**config.mk**
```make
export PLATFORM = asap7
export DESIGN_NAME = keccak_stream_driver
export DESIGN_NICKNAME = d
export VERILOG_FILES = /design/src/rtl/keccak_stream_driver_pkg.sv /design/src/rtl/keccak_stream_driver_skid.sv /design/src/rtl/keccak_stream_driver.sv
export SDC_FILE = /design/constraint.sdc
export NUM_CORES = 1
export LEC_CHECK = 0
export ABC_AREA = 1
export BUFFER_PORTS_ARGS = -buffer_cell BUFx2_ASAP7_75t_R
export CORE_UTILIZATION = 33
export CORNER = BC
export CTS_BUF_LIST = BUFx8_ASAP7_75t_R
export CTS_CLUSTER_DIAMETER = 20
export DETAILED_ROUTE_END_ITERATION = 10
export HOLD_SLACK_MARGIN = 5.0
export PLACE_DENSITY = 0.51
export SETUP_SLACK_MARGIN = 50.0
export SYNTH_ARGS = -nofsm -noshare
export SYNTH_HDL_FRONTEND = slang
export SYNTH_SLANG_ARGS = --single-unit
```
**constraint.sdc**
```tcl
# times in ps, capacitances in fF
create_clock -name clk -period 275 [get_ports clk]
set_input_delay 0 -clock clk [delete_from_list [all_inputs] [get_ports clk]]
set_output_delay 0 -clock clk [all_outputs]
set_load 1 [all_outputs]
```
**src/rtl/keccak_stream_driver_pkg.sv**
```systemverilog
// Shared definitions for the keccak stream driver: supported operation modes,
// header field positions and the driver FSM state type.
// Compile options: none (the optional stall watchdog, KECCAK_DRV_TIMEOUT_EN,
// lives in keccak_stream_driver.sv).
package keccak_stream_driver_pkg;

  // Stream word width of the keccak core
  localparam int KECCAK_W = 64;

  // Header word layout: [63:62] mode, [61:32] message length, [31:0] output length
  localparam int HDR_MODE_MSB = KECCAK_W - 1;
  localparam int HDR_LEN_LSB  = 32;
  localparam int HDR_OUTLEN_W = 32;

  typedef enum logic [1:0] {
    MODE_SHAKE128 = 2'b00,
    MODE_SHAKE256 = 2'b01
  } keccak_mode_t;

  typedef enum logic [2:0] {
    ST_IDLE,
    ST_HDR,
    ST_MSG,
    ST_OUT,
    ST_DRAIN
  } drv_state_t;

  // Codes 2'b10 and 2'b11 are reserved and must be rejected
  function automatic logic mode_supported(input logic [1:0] m);
    return (m == MODE_SHAKE128) || (m == MODE_SHAKE256);
  endfunction

endpackage

```
**src/rtl/keccak_stream_driver_skid.sv**
```systemverilog
// stream_skid_buffer: 2-entry buffer between the core's output stream and the
// host digest stream. The head entry drives the outputs directly, so
// out_valid/out_data are registered and a pushed word is visible one cycle
// later. A simultaneous push and pop is accepted in any occupancy.
// Ports:
//   clk, rst      clock, asynchronous active-low reset
//   flush         synchronous clear of both entries
//   in_valid      push request (caller must not push while full without a pop)
//   in_data       pushed word
//   full          both entries occupied
//   out_valid     head entry valid
//   out_ready     consumer accepts head entry
//   out_data      head entry contents
module stream_skid_buffer #(
  parameter int DW = 65
) (
  input  logic          clk,
  input  logic          rst,
  input  logic          flush,
  input  logic          in_valid,
  input  logic [DW-1:0] in_data,
  output logic          full,
  output logic          out_valid,
  input  logic          out_ready,
  output logic [DW-1:0] out_data
);

  logic          head_valid;
  logic          tail_valid;
  logic [DW-1:0] head_data;
  logic [DW-1:0] tail_data;
  logic          pop;

  assign pop       = head_valid && out_ready;
  assign full      = tail_valid;
  assign out_valid = head_valid;
  assign out_data  = head_data;

  // Tail always shifts into head on a pop; a push fills the first free slot
  // after that shift.
  always_ff @(posedge clk or negedge rst) begin
    if (!rst) begin
      head_valid <= 1'b0;
      tail_valid <= 1'b0;
      head_data  <= '0;
      tail_data  <= '0;
    end else if (flush) begin
      head_valid <= 1'b0;
      tail_valid <= 1'b0;
      head_data  <= '0;
      tail_data  <= '0;
    end else begin
      case ({in_valid, pop})
        2'b10: begin
          if (!head_valid) begin
            head_data  <= in_data;
            head_valid <= 1'b1;
          end else begin
            tail_data  <= in_data;
            tail_valid <= 1'b1;
          end
        end
        2'b01: begin
          head_data  <= tail_data;
          head_valid <= tail_valid;
          tail_valid <= 1'b0;
        end
        2'b11: begin
          if (tail_valid) begin
            head_data <= tail_data;
            tail_data <= in_data;
          end else begin
            head_data <= in_data;
          end
        end
        default: begin
        end
      endcase
    end
  end

endmodule

```
**src/rtl/keccak_stream_driver.sv**
```systemverilog
// keccak_stream_driver: host-side driver for the keccak core's streaming
// interface. Latches a job, sends a header word and the host's message words
// to the core, then collects the core's output words through a 2-entry skid
// buffer, trims the final word to the requested bit length and presents the
// digest on a valid/ready stream.
// Compile option: define KECCAK_DRV_TIMEOUT_EN to add a stall watchdog that
// aborts the job after TIMEOUT_CYC consecutive cycles without a core transfer.
// Ports:
//   clk, rst                      clock, asynchronous active-low reset
//   start, mode, in_len, out_len  job request (sampled in IDLE only)
//   busy, err                     job in progress, one-cycle error pulse
//   msg_valid/msg_ready/msg_data  host message stream
//   core_valid_n/core_ready/core_din    core input stream (active-low valid)
//   core_valid/core_ready_n/core_dout   core output stream (active-low ready)
//   dig_valid/dig_ready/dig_data/dig_last  host digest stream
module keccak_stream_driver
  import keccak_stream_driver_pkg::*;
#(
  parameter int W           = 64,
  parameter int LEN_W       = 30,
  parameter int TIMEOUT_CYC = 4096
) (
  input  logic             clk,
  input  logic             rst,
  input  logic             start,
  input  logic [1:0]       mode,
  input  logic [LEN_W-1:0] in_len,
  input  logic [31:0]      out_len,
  output logic             busy,
  output logic             err,
  input  logic             msg_valid,
  output logic             msg_ready,
  input  logic [W-1:0]     msg_data,
  output logic             core_valid_n,
  input  logic             core_ready,
  output logic [W-1:0]     core_din,
  input  logic             core_valid,
  output logic             core_ready_n,
  input  logic [W-1:0]     core_dout,
  output logic             dig_valid,
  input  logic             dig_ready,
  output logic [W-1:0]     dig_data,
  output logic             dig_last
);

  // ceil(len/8) fits in LEN_W-2 bits; ceil(out_len/64) fits in 27 bits
  localparam int MSG_CNT_W = LEN_W - 2;
  localparam int OUT_CNT_W = 27;
  localparam int TAIL_W    = $clog2(W);

  drv_state_t           state;
  logic [1:0]           mode_r;
  logic [LEN_W-1:0]     len_r;
  logic [31:0]          out_len_r;
  logic [MSG_CNT_W-1:0] msg_left;
  logic [OUT_CNT_W-1:0] out_left;
  logic [MSG_CNT_W-1:0] in_words;
  logic [OUT_CNT_W-1:0] out_words;
  logic [W-1:0]         header;
  logic [W-1:0]         tail_mask;
  logic [W-1:0]         push_word;
  logic [W:0]           skid_out;
  logic                 start_bad;
  logic                 in_xfer;
  logic                 out_xfer;
  logic                 push_last;
  logic                 buf_full;
  logic                 dig_pop;
  logic                 timeout_hit;

  assign in_words  = MSG_CNT_W'(({1'b0, in_len} + (LEN_W+1)'(7)) >> 3);
  assign out_words = OUT_CNT_W'(({1'b0, out_len} + 33'd63) >> 6);
  assign start_bad = !mode_supported(mode) || (out_len == 32'd0);

  assign in_xfer   = !core_valid_n && core_ready;
  assign out_xfer  = core_valid && !core_ready_n;
  assign dig_pop   = dig_valid && dig_ready;
  assign push_last = (out_left == OUT_CNT_W'(1));

  // Header is built from the latched job so it stays stable while HDR waits
  always_comb begin
    header = '0;
    header[HDR_MODE_MSB -: 2]       = mode_r;
    header[HDR_LEN_LSB +: LEN_W]    = len_r;
    header[HDR_OUTLEN_W-1:0]        = out_len_r;
  end

  // Only the final word is trimmed; a bit count that is a multiple of W keeps
  // the whole word.
  always_comb begin
    if (out_len_r[TAIL_W-1:0] == '0) begin
      tail_mask = '1;
    end else begin
      tail_mask = (W'(1) << out_len_r[TAIL_W-1:0]) - W'(1);
    end
    push_word = push_last ? (core_dout & tail_mask) : core_dout;
  end

  // Stream handshakes decode straight from the state register; in MSG the host
  // word is passed through to the core without adding a cycle.
  always_comb begin
    core_valid_n = 1'b1;
    core_din     = '0;
    msg_ready    = 1'b0;
    core_ready_n = 1'b1;
    case (state)
      ST_HDR: begin
        core_valid_n = 1'b0;
        core_din     = header;
      end
      ST_MSG: begin
        msg_ready    = core_ready;
        core_valid_n = !msg_valid;
        core_din     = msg_data;
      end
      ST_OUT: begin
        core_ready_n = buf_full;
      end
      default: begin
      end
    endcase
  end

`ifdef KECCAK_DRV_TIMEOUT_EN
  localparam int STALL_W = $clog2(TIMEOUT_CYC + 1);

  logic [STALL_W-1:0] stall_cnt;
  logic               stalling;

  assign stalling    = (state inside {ST_HDR, ST_MSG, ST_OUT}) && !in_xfer && !out_xfer;
  assign timeout_hit = stalling && (stall_cnt == STALL_W'(TIMEOUT_CYC - 1));

  // Counts consecutive stalled cycles; any core transfer or leaving the active
  // states restarts the count.
  always_ff @(posedge clk or negedge rst) begin
    if (!rst) begin
      stall_cnt <= '0;
    end else if (!stalling || timeout_hit) begin
      stall_cnt <= '0;
    end else begin
      stall_cnt <= stall_cnt + STALL_W'(1);
    end
  end
`else
  assign timeout_hit = 1'b0;
`endif

  // Job sequencing: accept or reject in IDLE, then header, message words,
  // output collection and finally draining the buffer to the host.
  always_ff @(posedge clk or negedge rst) begin
    if (!rst) begin
      state     <= ST_IDLE;
      busy      <= 1'b0;
      err       <= 1'b0;
      mode_r    <= '0;
      len_r     <= '0;
      out_len_r <= '0;
      msg_left  <= '0;
      out_left  <= '0;
    end else begin
      err <= 1'b0;
      case (state)
        ST_IDLE: begin
          if (start) begin
            if (start_bad) begin
              err <= 1'b1;
            end else begin
              mode_r    <= mode;
              len_r     <= in_len;
              out_len_r <= out_len;
              msg_left  <= in_words;
              out_left  <= out_words;
              busy      <= 1'b1;
              state     <= ST_HDR;
            end
          end
        end
        ST_HDR: begin
          if (in_xfer) begin
            state <= (msg_left != '0) ? ST_MSG : ST_OUT;
          end
        end
        ST_MSG: begin
          if (in_xfer) begin
            msg_left <= msg_left - MSG_CNT_W'(1);
            if (msg_left == MSG_CNT_W'(1)) begin
              state <= ST_OUT;
            end
          end
        end
        ST_OUT: begin
          if (out_xfer) begin
            out_left <= out_left - OUT_CNT_W'(1);
            if (push_last) begin
              state <= ST_DRAIN;
            end
          end
        end
        ST_DRAIN: begin
          if (dig_pop && dig_last) begin
            busy  <= 1'b0;
            state <= ST_IDLE;
          end
        end
        default: begin
          state <= ST_IDLE;
        end
      endcase
      if (timeout_hit) begin
        err   <= 1'b1;
        busy  <= 1'b0;
        state <= ST_IDLE;
      end
    end
  end

  stream_skid_buffer #(
    .DW(W + 1)
  ) u_skid (
    .clk      (clk),
    .rst      (rst),
    .flush    (timeout_hit),
    .in_valid (out_xfer),
    .in_data  ({push_last, push_word}),
    .full     (buf_full),
    .out_valid(dig_valid),
    .out_ready(dig_ready),
    .out_data (skid_out)
  );

  assign dig_last = skid_out[W];
  assign dig_data = skid_out[W-1:0];

endmodule

```
==> reports/qor.yml, run 1 <==
status: "completed"
most-common-layout-cells: "BUFx2_ASAP7_75t_R (923), INVx1_ASAP7_75t_R (267), DFFASRHQNx1_ASAP7_75t_R (256), TIEHIx1_ASAP7_75t_R (256), AO21x1_ASAP7_75t_R (253)"
number_of_buffer_and_inverter_instances_along_the_worst_setup_path: 3
worstHoldStart: "out_len[4]"
die-area_um2: 955.0
min-delay-path-class: "primary input to flop"
setup_viol: 0
post-dp-hpwl_um: 6102
numPortBuffers: 333
die_width_um: 30.90
avgViaCountPerCell: 6.717
async_reset_ff_frac: 1.000
ant_nets: 0
critical_path.reg2reg.endpoint: "u_skid.tail_data[13]"
timing.fmax_ghz: 3.892
global_route_wire_length_before_repair_um: 13410
max-slew-margin-rel: 0.4758
whs_path_depth: 7
cts-buffers-inserted: 35
final_nets: 3857
antenna-diode-count: 0
drt-initial-drc-count: 457
root_buffer: "BUFx8_ASAP7_75t_R"
route.final.wire_length_um: 9141
cp_top_family: "simple AND/OR/NAND/NOR gates"
crit_path_cell_trace: "BUFx3 -> NAND2x2 -> BUFx6f -> NOR2x2 -> AND2x4 -> AOI21x1 -> BUFx3 -> AND3x4 -> AO21x2 -> AO21x1 -> AND2x2"
worstSetupPathType: "flop to flop"
first_global_vias: 24352
vdd.ir_drop.worst_mv: 7.722
area_delta_synth_final_pct: 50.49
seq_area_frac_synth: 0.3520
cts_tree: "done"
unrepaired_setup_endpoints_after_global_routing: "true"
all_layer_gr_usage: 0.1093
placeableCoreArea_um2: 825.3
io-pin-count: 334
r2r_cells: 11
htree_num_levels: 2
timing.hold.ws_ps: 9.498
worstPathArrival_ps: 308
drc_violations_left: 0
timing.critical_path.slowest_stage_cell: "DFFASRHQNx1_ASAP7_75t_R"
place_inst: 3012
yosys.area_share.simple: 0.2733
arithmetic_cell_share_of_the_synthesized_area_counting_full_adders_half_adders_and_majority_gates: 0
multi_input_area_um2: 161.1
crit_path_end_kind: "flop"
p_per_area_nw_per_um2: 28030
lkg_pwr_nw: 254.2
drive_gt1_frac: 0.4634
postSynthAreaPerCell_um2: 0.1258
synth-compound-area-share: 0.2761
critPathLaunchType: "flop"
synth_xor_xnor_area_share: 0.01338
clk_pin_slew_worst_paths_ps: 12
fin_crit_sh: 0.9343
routed-via-count: 26534
crit_required_ps: 326
placementRows: 106
num-fill-cells: 4270
critical_path_peak_fanout: 6
maxCapViolations: 0
unique_masters_post_synth: 43
register_area_um2: 97.04
cts.path.max_buffers: 3
tns_ps: 0
syn_inst: 2192
critical_path.most_common_cell: "BUFx3_ASAP7_75t_R"
final.min_clock_period_ps: 256.9
fin_cells: 3950
synth-main-ff-cell: "DFFASRHQNx1_ASAP7_75t_R"
tightestPinTransition_ps: 167.7
final-hold-violation-count: 0
grt_max_degree: 67
starting_utilization_of_the_core_area: 0.3340
sinks_on_clock_net: 256
routed_wire_length_per_instance_um: 2.314
min_to: "out_len_r[4]"
dominant_combinational_cell_family_by_area_after_synthesis: "compound AO/OA/AOI/OAI gates"
overflow: 0
yosys_warnings: 1
mapped_area_um2: 275.7
rr_startpoint: "out_len_r[1]"
layout_commonest_cell: "BUFx2_ASAP7_75t_R"
reg2reg_slack_ps: 18
die_h_um: 30.90
critPathMaxStageDelay_ps: 43
gp_congestion: 0.5807
finalClockSkew_ps: 4.816
clk_latency_ps: 66
synth-seq-cells: 256
drv_slew: 0
detailedRoute.firstPassIterationCount: 4
synth_stat cells, drive strengths merged (38+ instances only):
master,n,share of area
INV,287,0.047
AO21,264,0.084
DFFASRHQN,256,0.35
NAND2,245,0.080
NOR2,205,0.067
AOI21,174,0.074
OAI21,151,0.064
AND2,143,0.046
BUF,121,0.038
AND3,92,0.030
AO32,64,0.027
OA21,38,0.014
per-layer routing:
layer,GRT usage,vias to the layer above,wire (um)
M7,0,-,0
M6,0,0,0
M5,0.02449,2,286
M4,0.02409,229,815
M3,0.2316,1591,4607
M2,0.2503,14748,3432
M1,-,9964,-
metrics by stage:
step	util	setup slack, ps	instance area, um2	power [mW]
after CTS	0.4810	21.06	397.0	11.07
after global placement	0.3863	6.400	318.8	8.465
after global routing	0.5027	10.97	414.9	12.02
after floorplan	-	28.32	288.5	7.396
final	0.5027	18.07	414.9	11.63
after detailed placement	0.3863	4.294	318.8	8.498
worst max path at each step:
| stage | cells after the start | startpoint | slack [ps] | end |
|---|---|---|---|---|
| global placement | 10 | out_len_r[0] | 6 | u_skid.tail_data[43] |
| finish | 11 | out_len_r[1] | 18 | u_skid.tail_data[13] |
| floorplan | 10 | out_len_r[2] | 28 | u_skid.tail_data[30] |
| global route | 12 | out_len_r[1] | 11 | u_skid.out_data[30] |
| detailed placement | 11 | out_len_r[0] | 4 | u_skid.out_data[45] |
| CTS | 12 | out_len_r[0] | 21 | u_skid.out_data[30] |
state kept, by name, indices dropped and copies added (netlist names):
| name | cells |
|---|---|
| busy | 1 |
| err | 1 |
| len_r | 30 |
| mode_r | 2 |
| msg_left | 28 |
| out_left | 27 |
| out_len_r | 32 |
| state | 3 |
| u_skid.full | 1 |
| u_skid.out_data | 65 |
| u_skid.out_valid | 1 |
| u_skid.tail_data | 65 |
cell type report:
cell class / count / share of cell area
inverters: 287 / 0.03307
repair inverters: 3 / 0.0008434
flip-flops and latches: 256 / 0.2339
tie cells: 256 / 0.02699
clock buffers: 47 / 0.01982
repair buffers: 1292 / 0.2757
well taps: 266 / 0.01870
multi-input cells: 1527 / 0.3884
clock inverters: 16 / 0.002636
worst register-to-register path: cells and delay by family, from the launching register on:
kind	cells	stage delay [ps]
buffers and inverters	3	56
AO/OA/AOI/OAI	3	58
flip-flops	1	43
AND/OR/NAND/NOR	5	87
kinds of logic (layout without fill, tap and decap cells):
kind of cell / Yosys count / count (layout)
AOI/OAI and AO/OA: 716 / 716
xor gates and xnor gates: 23 / 23
buffers and inverters: 408 / 1645
DFF: 256 / 256
other: 1 / 256
and+or+nand+nor: 788 / 788
where the power goes:
group | internal, mW | switching [mW] | total [mW]
sequential | 2.41 | 0.448 | 2.86
clock | 0.786 | 0.577 | 1.36
combinational | 3.67 | 3.73 | 7.40
timing repair:
action                                  in CTS  in global routing
pin swaps                                   86                 77
resized for setup                          260                204
setup buffers                              107                 63
hold buffers                               644                 11
endpoints found under the hold margin      488                 13
cloned                                      27                 23
endpoints found under the setup margin     295                301
Power figures use the tool's default switching activity.
==> run 2, diff against run 1 <==
- CORE_ASPECT_RATIO: default -> 0.5
- PLACE_DENSITY: 0.51 -> 0.54
- SYNTH_HIERARCHICAL: default -> 1
- SYNTH_MINIMUM_KEEP_SIZE: default -> 0
==> run 2 against run 1 <==
- the flow now finishes with violations (setup timing)
- worst setup slack lost 23 ps
- sequential power down 33%
- synthesized cell count up 9.9%
- clock power fell by 4%
- first-iteration DRC count increased by 5.7%
- utilization decreased by 1.6 points
- die area is 9.1% higher
- clock skew shrank 0.19 ps
- critical endpoint is now u_skid/out_data[46]
==> reports/qor.yml, run 2 <==
ant_nets: 0  # unchanged
root_buffer: "BUFx8_ASAP7_75t_R"
placed_area_um2: 350.5  # +10%
synth-main-ff-cell: "DFFASRHQNx1_ASAP7_75t_R"
postSynthAreaPerCell_um2: 0.1246  # -0.95%
cp_top_family: "simple AND/OR/NAND/NOR gates"
worstSetupPathType: "flop to flop"
clk_pin_slew_worst_paths_ps: 13  # about the same
setup_viol: 16  # +16
critPathMaxStageDelay_ps: 43  # about the same
first_global_vias: 26222  # +7.7%
route.final.wire_length_um: 9705  # +6.2%
setup_slack_ps: -4.968  # -23.04 ps
place_inst: 3244  # +7.7%
global_route_wire_length_before_repair_um: 14090  # +5.0%
cts-buffers-inserted: 31  # -11%
final_nets: 4081  # +5.8%
final-hold-violation-count: 0  # unchanged
drv_slew: 0  # unchanged
drc_violations_left: 0  # unchanged
gp_congestion: 0.5880  # +1.3%
post-dp-hpwl_um: 6308  # +3.4%
timing.fmax_ghz: 3.572  # -8.2%
detailedRoute.firstPassIterationCount: 4  # unchanged
fin_cells: 4102  # +3.8%
crit_path_end_kind: "flop"
crit_required_ps: 337  # +11 ps
grt_max_degree: 67  # unchanged
gr-usage-m3: 0.2325  # +0.0009044
maxCapViolations: 0  # unchanged
critical_path_peak_fanout: 9  # +3
grtUsagem4: 0.01446  # -0.009626
placementRows: 78  # -26%
unique_masters_post_synth: 49  # +14%
design_area_um2: 436.3  # +5.2%
vdd.ir_drop.worst_mv: 8.537  # +11%
seq_area_frac_synth: 0.3233  # -0.02876
die-area_um2: 1042  # +9.1%
overflow: 0  # unchanged
syn_inst: 2410  # +9.9%
fin_crit_sh: 1.018  # +0.08378
synth_commonest_cells: "NOR2x1_ASAP7_75t_R (347), INVx1_ASAP7_75t_R (258), DFFASRHQNx1_ASAP7_75t_R (256)"
critPathLaunchType: "flop"
io-pin-count: 334  # unchanged
sinks_on_clock_net: 256  # unchanged
finalClockSkew_ps: 4.623  # -0.1931 ps
die_width_um: 44.65  # +44%
yosys.area.top_type: "DFFASRHQNx1_ASAP7_75t_R"
synth-seq-cells: 256  # unchanged
cts.path.max_buffers: 3  # unchanged
drive_gt1_frac: 0.4644  # +0.001059
min-delay-path-class: "primary input to flop"
p_per_area_nw_per_um2: 20350  # -27%
avgViaCountPerCell: 6.899  # +2.7%
number_of_buffer_and_inverter_instances_along_the_worst_setup_path: 3  # unchanged
routed-via-count: 28299  # +6.7%
timing.hold.ws_ps: 10.61  # +1.111 ps
drt-initial-drc-count: 483  # +5.7%
numPortBuffers: 333  # unchanged
yosys_warnings: 33  # +32
yosys.cell_count.top_type: "NOR2x1_ASAP7_75t_R"
crit_path_cell_trace: "BUFx6f -> BUFx6f -> NOR2x2 -> AND3x2 -> NOR2x1 -> NOR2x1 -> NOR2x1 -> BUFx3 -> AO21x1 -> OA211x2 -> AND2x2 -> NOR2x1 -> OAI21x1 -> OAI21x1 -> NAND2x1"
htree_num_levels: 1  # -1
routed_wire_length_per_instance_um: 2.366  # +2.2%
timing.critical_path.slowest_stage_cell: "DFFASRHQNx1_ASAP7_75t_R"
area_delta_synth_final_pct: 45.32
gr_busiest_metal: "M2"
worstPathArrival_ps: 342  # +34 ps
final.min_clock_period_ps: 280.0  # +23.04 ps
synth_top_area_share: 0.3233  # -0.02876
placeableCoreArea_um2: 897.3  # +8.7%
die_h_um: 23.33  # -25%
dp_slack_ps: -8.151  # -12.45 ps
tightestPinTransition_ps: 204.8  # +37.09 ps
max-slew-margin-rel: 0.3599  # -0.1159
most-common-layout-cells: "BUFx2_ASAP7_75t_R (910), NOR2x1_ASAP7_75t_R (270), BUFx3_ASAP7_75t_R (264)"
async_reset_ff_frac: 1.000  # unchanged
status: "complete, but fails checks"
synth.top_cells.by_area: "DFFASRHQNx1_ASAP7_75t_R (32%), NOR2x1_ASAP7_75t_R (10%), OAI21x1_ASAP7_75t_R (9.6%)"
all_layer_gr_usage: 0.1059  # -0.003417
violations: "setup timing"
unrepaired_setup_endpoints_after_global_routing: "true"
lkg_pwr_nw: 264.7  # +4.1%
mapped_area_um2: 300.2  # +8.9%
cts_tree: "done"
m2_routing_resource_usage_after_global_routing: 0.2411  # -0.009178
clk_latency_ps: 68  # +2 ps
starting_utilization_of_the_core_area: 0.3346  # +0.0005276
critical_path.most_common_cell: "NOR2x1_ASAP7_75t_R"
antenna-diode-count: 0  # unchanged
layout_commonest_cell: "BUFx2_ASAP7_75t_R"
run 2: worst paths after layout:
path                       cells past startpoint          start  slack, ps                   end
max                                           15   out_len_r[0]         -5   u_skid/out_data[46]
min                                            8  core_dout[39]         11  u_skid/tail_data[39]
max reg2reg                                   15   out_len_r[0]         -5   u_skid/out_data[46]
min reg2reg                                    1   msg_left[20]         41          msg_left[20]
max in group asynchronous                      6            rst        159          out_left[18]
min in group asynchronous                      5            rst         13             len_r[21]
run 2: worst register-to-register path: cells and delay by family, from the launching register on:
kind,cells,stage delay (ps)
AO/OA/AOI/OAI,4,72
buffers and inverters,3,51
flip-flops,1,43
AND/OR/NAND/NOR,8,110
run 2: repair_timing:
item / 4_1_cts / 5_1_grt
hold buffers: 631 / 1
endpoints found under the setup margin: 251 / 299
cloned: 21 / 22
resized for setup: 183 / 180
setup buffers: 50 / 76
endpoints found under the hold margin: 511 / 1
pin swaps: 104 / 99
run 2: final cells by class:
type	count	area, um2
fillers	4657	461.0
clock buffers	44	7.698
repair buffers	1325	116.3
tie cells	260	11.37
well taps	196	5.715
repair inverters	2	0.1604
clock inverters	13	0.6998
multi-input cells	1723	183.9
inverters	283	13.37
flip-flops and latches	256	97.04
run 2: per-stage QoR:
step,TNS (ps),utilization,power [mW]
4_1_cts,-17.30,0.4670,8.363
6_report,-39.02,0.4862,8.877
3_3_place_gp,-26.45,0.3907,6.348
2_1_floorplan,-1.744,-,5.223
3_5_place_dp,-55.03,0.3907,6.366
5_1_grt,-293.9,0.4862,9.171
run 2: kinds of logic (layout without fill, tap and decap cells):
family	after synthesis	count (layout)	share of synthesized area
AO/OA/AOI/OAI	749	749	0.2675
XOR/XNOR	32	32	0.01714
buffers and inverters	433	1667	0.09393
flip-flops	256	256	0.3233
other	3	260	0.0004371
AND/OR/NAND/NOR	937	942	0.2978
run 2: metal layers:
metal / routed length [um] / part of all wire
M6: 0 / 0
M2: 3611 / 0.37
M4: 732 / 0.075
M5: 396 / 0.041
M3: 4964 / 0.51
M7: 0 / 0
run 2: report_power, final:
group	internal [mW]	switching [mW]	total [mW]
Combinational	2.84	2.81	5.65
Sequential	1.68	0.248	1.93
Clock	0.732	0.564	1.30
Total	5.25	3.62	8.88
==> run 3, diff against run 2 <==
- SYNTH_HIERARCHICAL: 1 -> default
- SYNTH_MINIMUM_KEEP_SIZE: 0 -> default
==> run 3 against run 2 <==
- the flow now finishes without violations
- sequential cell count stayed put
- register-to-register slack better by 24 ps
- global-route usage is 0.43 points higher
- clock skew is 0.41 ps higher
- worst setup slack better by 24 ps
- critical endpoint is now u_skid.tail_data[40]
- largest cell class unchanged
==> reports/qor.yml, run 3 (same netlist as run 1, synthesis figures left out) <==
total_power_mw: 11.44  # +29%
crit_path_end_kind: "flop"
detailedRoute.firstPassIterationCount: 4  # unchanged
clk_pin_slew_worst_paths_ps: 12  # about the same
tightestPinTransition_ps: 146.2  # -58.60 ps
tns_ps: 0  # +39.02 ps
critical_path.reg2reg.endpoint: "u_skid.tail_data[40]"
maxCapViolations: 0  # unchanged
p_per_area_nw_per_um2: 27710  # +36%
lkg_pwr_nw: 252.8  # -4.5%
min_to: "len_r[0]"
crit_required_ps: 336  # -2 ps
root_buffer: "BUFx8_ASAP7_75t_R"
die_width_um: 42.88  # -4.0%
worstPathArrival_ps: 317  # -25 ps
numPortBuffers: 333  # unchanged
sinks_on_clock_net: 256  # unchanged
vdd.ir_drop.worst_mv: 7.501  # -12%
drive_gt1_frac: 0.4680  # +0.003614
post-dp-hpwl_um: 6067  # -3.8%
die-area_um2: 962.0  # -7.6%
most-common-layout-cells: "BUFx2_ASAP7_75t_R (999), INVx1_ASAP7_75t_R (263), AO21x1_ASAP7_75t_R (258)"
final-hold-violation-count: 0  # unchanged
final_nets: 3904  # -4.3%
reg2reg_slack_ps: 19  # +24 ps
placeableCoreArea_um2: 826.7  # -7.9%
ant_nets: 0  # unchanged
worstSetupPathType: "flop to flop"
all_layer_gr_usage: 0.1102  # +0.004273
drc_violations_left: 0  # unchanged
fin_crit_sh: 0.9319  # -0.08614
min-delay-path-class: "primary input to flop"
finalClockSkew_ps: 5.035  # +0.4120 ps
timing.fmax_ghz: 3.902  # +9.2%
global_route_wire_length_before_repair_um: 13500  # -4.2%
critical_path_peak_fanout: 5  # -4
final.min_clock_period_ps: 256.3  # -23.69 ps
whs_path_depth: 8  # unchanged
avgViaCountPerCell: 6.919  # +0.29%
cts.path.max_buffers: 3  # unchanged
route.final.wire_length_um: 9386  # -3.3%
unrepaired_setup_endpoints_after_global_routing: "true"
num-fill-cells: 4293  # -7.8%
starting_utilization_of_the_core_area: 0.3335  # -0.001093
htree_num_levels: 1  # unchanged
area_delta_synth_final_pct: 49.76
status: "completed"
placementRows: 75  # -3.8%
drt-initial-drc-count: 511  # +5.8%
setup_viol: 0  # -16
max-slew-margin-rel: 0.5431  # +0.1831
routed-via-count: 27052  # -4.4%
clk_latency_ps: 68  # about the same
cts-buffers-inserted: 30  # -3.2%
multi_input_area_um2: 162.0  # -12%
cts_tree: "done"
first_global_vias: 24506  # -6.5%
die_h_um: 22.44  # -3.8%
grt_max_degree: 67  # unchanged
rr_startpoint: "out_len_r[1]"
register_area_um2: 97.04  # unchanged
r2r_cells: 11  # -4
layout_commonest_cell: "BUFx2_ASAP7_75t_R"
antenna-diode-count: 0  # unchanged
drv_slew: 0  # unchanged
gp_congestion: 0.5889  # +0.15%
io-pin-count: 334  # unchanged
critPathLaunchType: "flop"
routed_wire_length_per_instance_um: 2.401  # +1.5%
overflow: 0  # unchanged
worstHoldStart: "in_len[0]"
run 3: timing repair:
action / CTS / global route
hold buffers: 621 / 77
endpoints found under the setup margin: 260 / 303
hold endpoints to repair: 510 / 66
gates cloned: 27 / 18
setup buffers: 91 / 92
pin swaps: 90 / 104
resized for setup: 217 / 192
run 3: worst max-delay path, stage by stage (launching register included):
cell and delay (ps):
DFFASRHQNx1_ASAP7_75t_R 48, BUFx3_ASAP7_75t_R 20, BUFx6f_ASAP7_75t_R 15, OR4x2_ASAP7_75t_R 43, NAND2x2_ASAP7_75t_R 21, OAI21x1_ASAP7_75t_R 14
NAND2x2_ASAP7_75t_R 13, NOR2x2_ASAP7_75t_R 11, NAND2x2_ASAP7_75t_R 15, OAI21x1_ASAP7_75t_R 21, NAND2x1_ASAP7_75t_R 18, AOI21x1_ASAP7_75t_R 8
run 3: area by class of cell:
type | instances | share of cell area
Clock buffer | 37 | 0.01568
Clock inverter | 12 | 0.001342
Inverter | 287 | 0.03323
Multi-Input combinational cell | 1527 | 0.3925
Sequential cell | 256 | 0.2351
Tap cell | 188 | 0.01328
Tie cell | 256 | 0.02712
Timing Repair Buffer | 1346 | 0.2816
Timing Repair inverter | 1 | 0.0001766
run 3: metal layers:
| layer | global-route usage | up-vias | wire [um] |
|---|---|---|---|
| M7 | 0 | - | 0 |
| M1 | - | 10047 | - |
| M4 | 0.02405 | 396 | 857 |
| M5 | 0.02837 | 2 | 414 |
| M3 | 0.2322 | 1748 | 4735 |
| M2 | 0.2505 | 14855 | 3373 |
| M6 | 0.0005693 | 4 | 5 |
run 3: how the worst max path moves through the flow:
stage,from,endpoint,slack [ps],cells after the start
global placement,out_len_r[0],u_skid.out_data[45],8,11
detailed placement,out_len_r[0],u_skid.out_data[45],5,11
finish,out_len_r[1],u_skid.tail_data[40],19,11
CTS,out_len_r[1],u_skid.tail_data[13],20,11
floorplan,out_len_r[2],u_skid.tail_data[30],28,10
global route,out_len_r[1],u_skid.out_data[56],12,12
run 3: power by group:
group,switching (mW),total (mW),internal (mW)
registers,0.459,2.87,2.41
logic,3.75,7.42,3.67
clock network,0.533,1.15,0.615
total,4.75,11.4,6.69
run 3: stage by stage:
step / util / setup slack, ps / area, um2 / hold WS, ps / cells
3_3_place_gp: 0.3825 / 7.634 / 316.2 / 10.55 / 2935
3_5_place_dp: 0.3825 / 5.026 / 316.2 / 9.065 / 2935
4_1_cts: 0.4699 / 19.66 / 388.5 / -32.52 / 3723
2_1_floorplan: - / 28.32 / 288.5 / -16.90 / 2447
6_report: 0.4994 / 18.72 / 412.8 / 9.323 / 3910
5_1_grt: 0.4994 / 11.77 / 412.8 / 5.447 / 3910
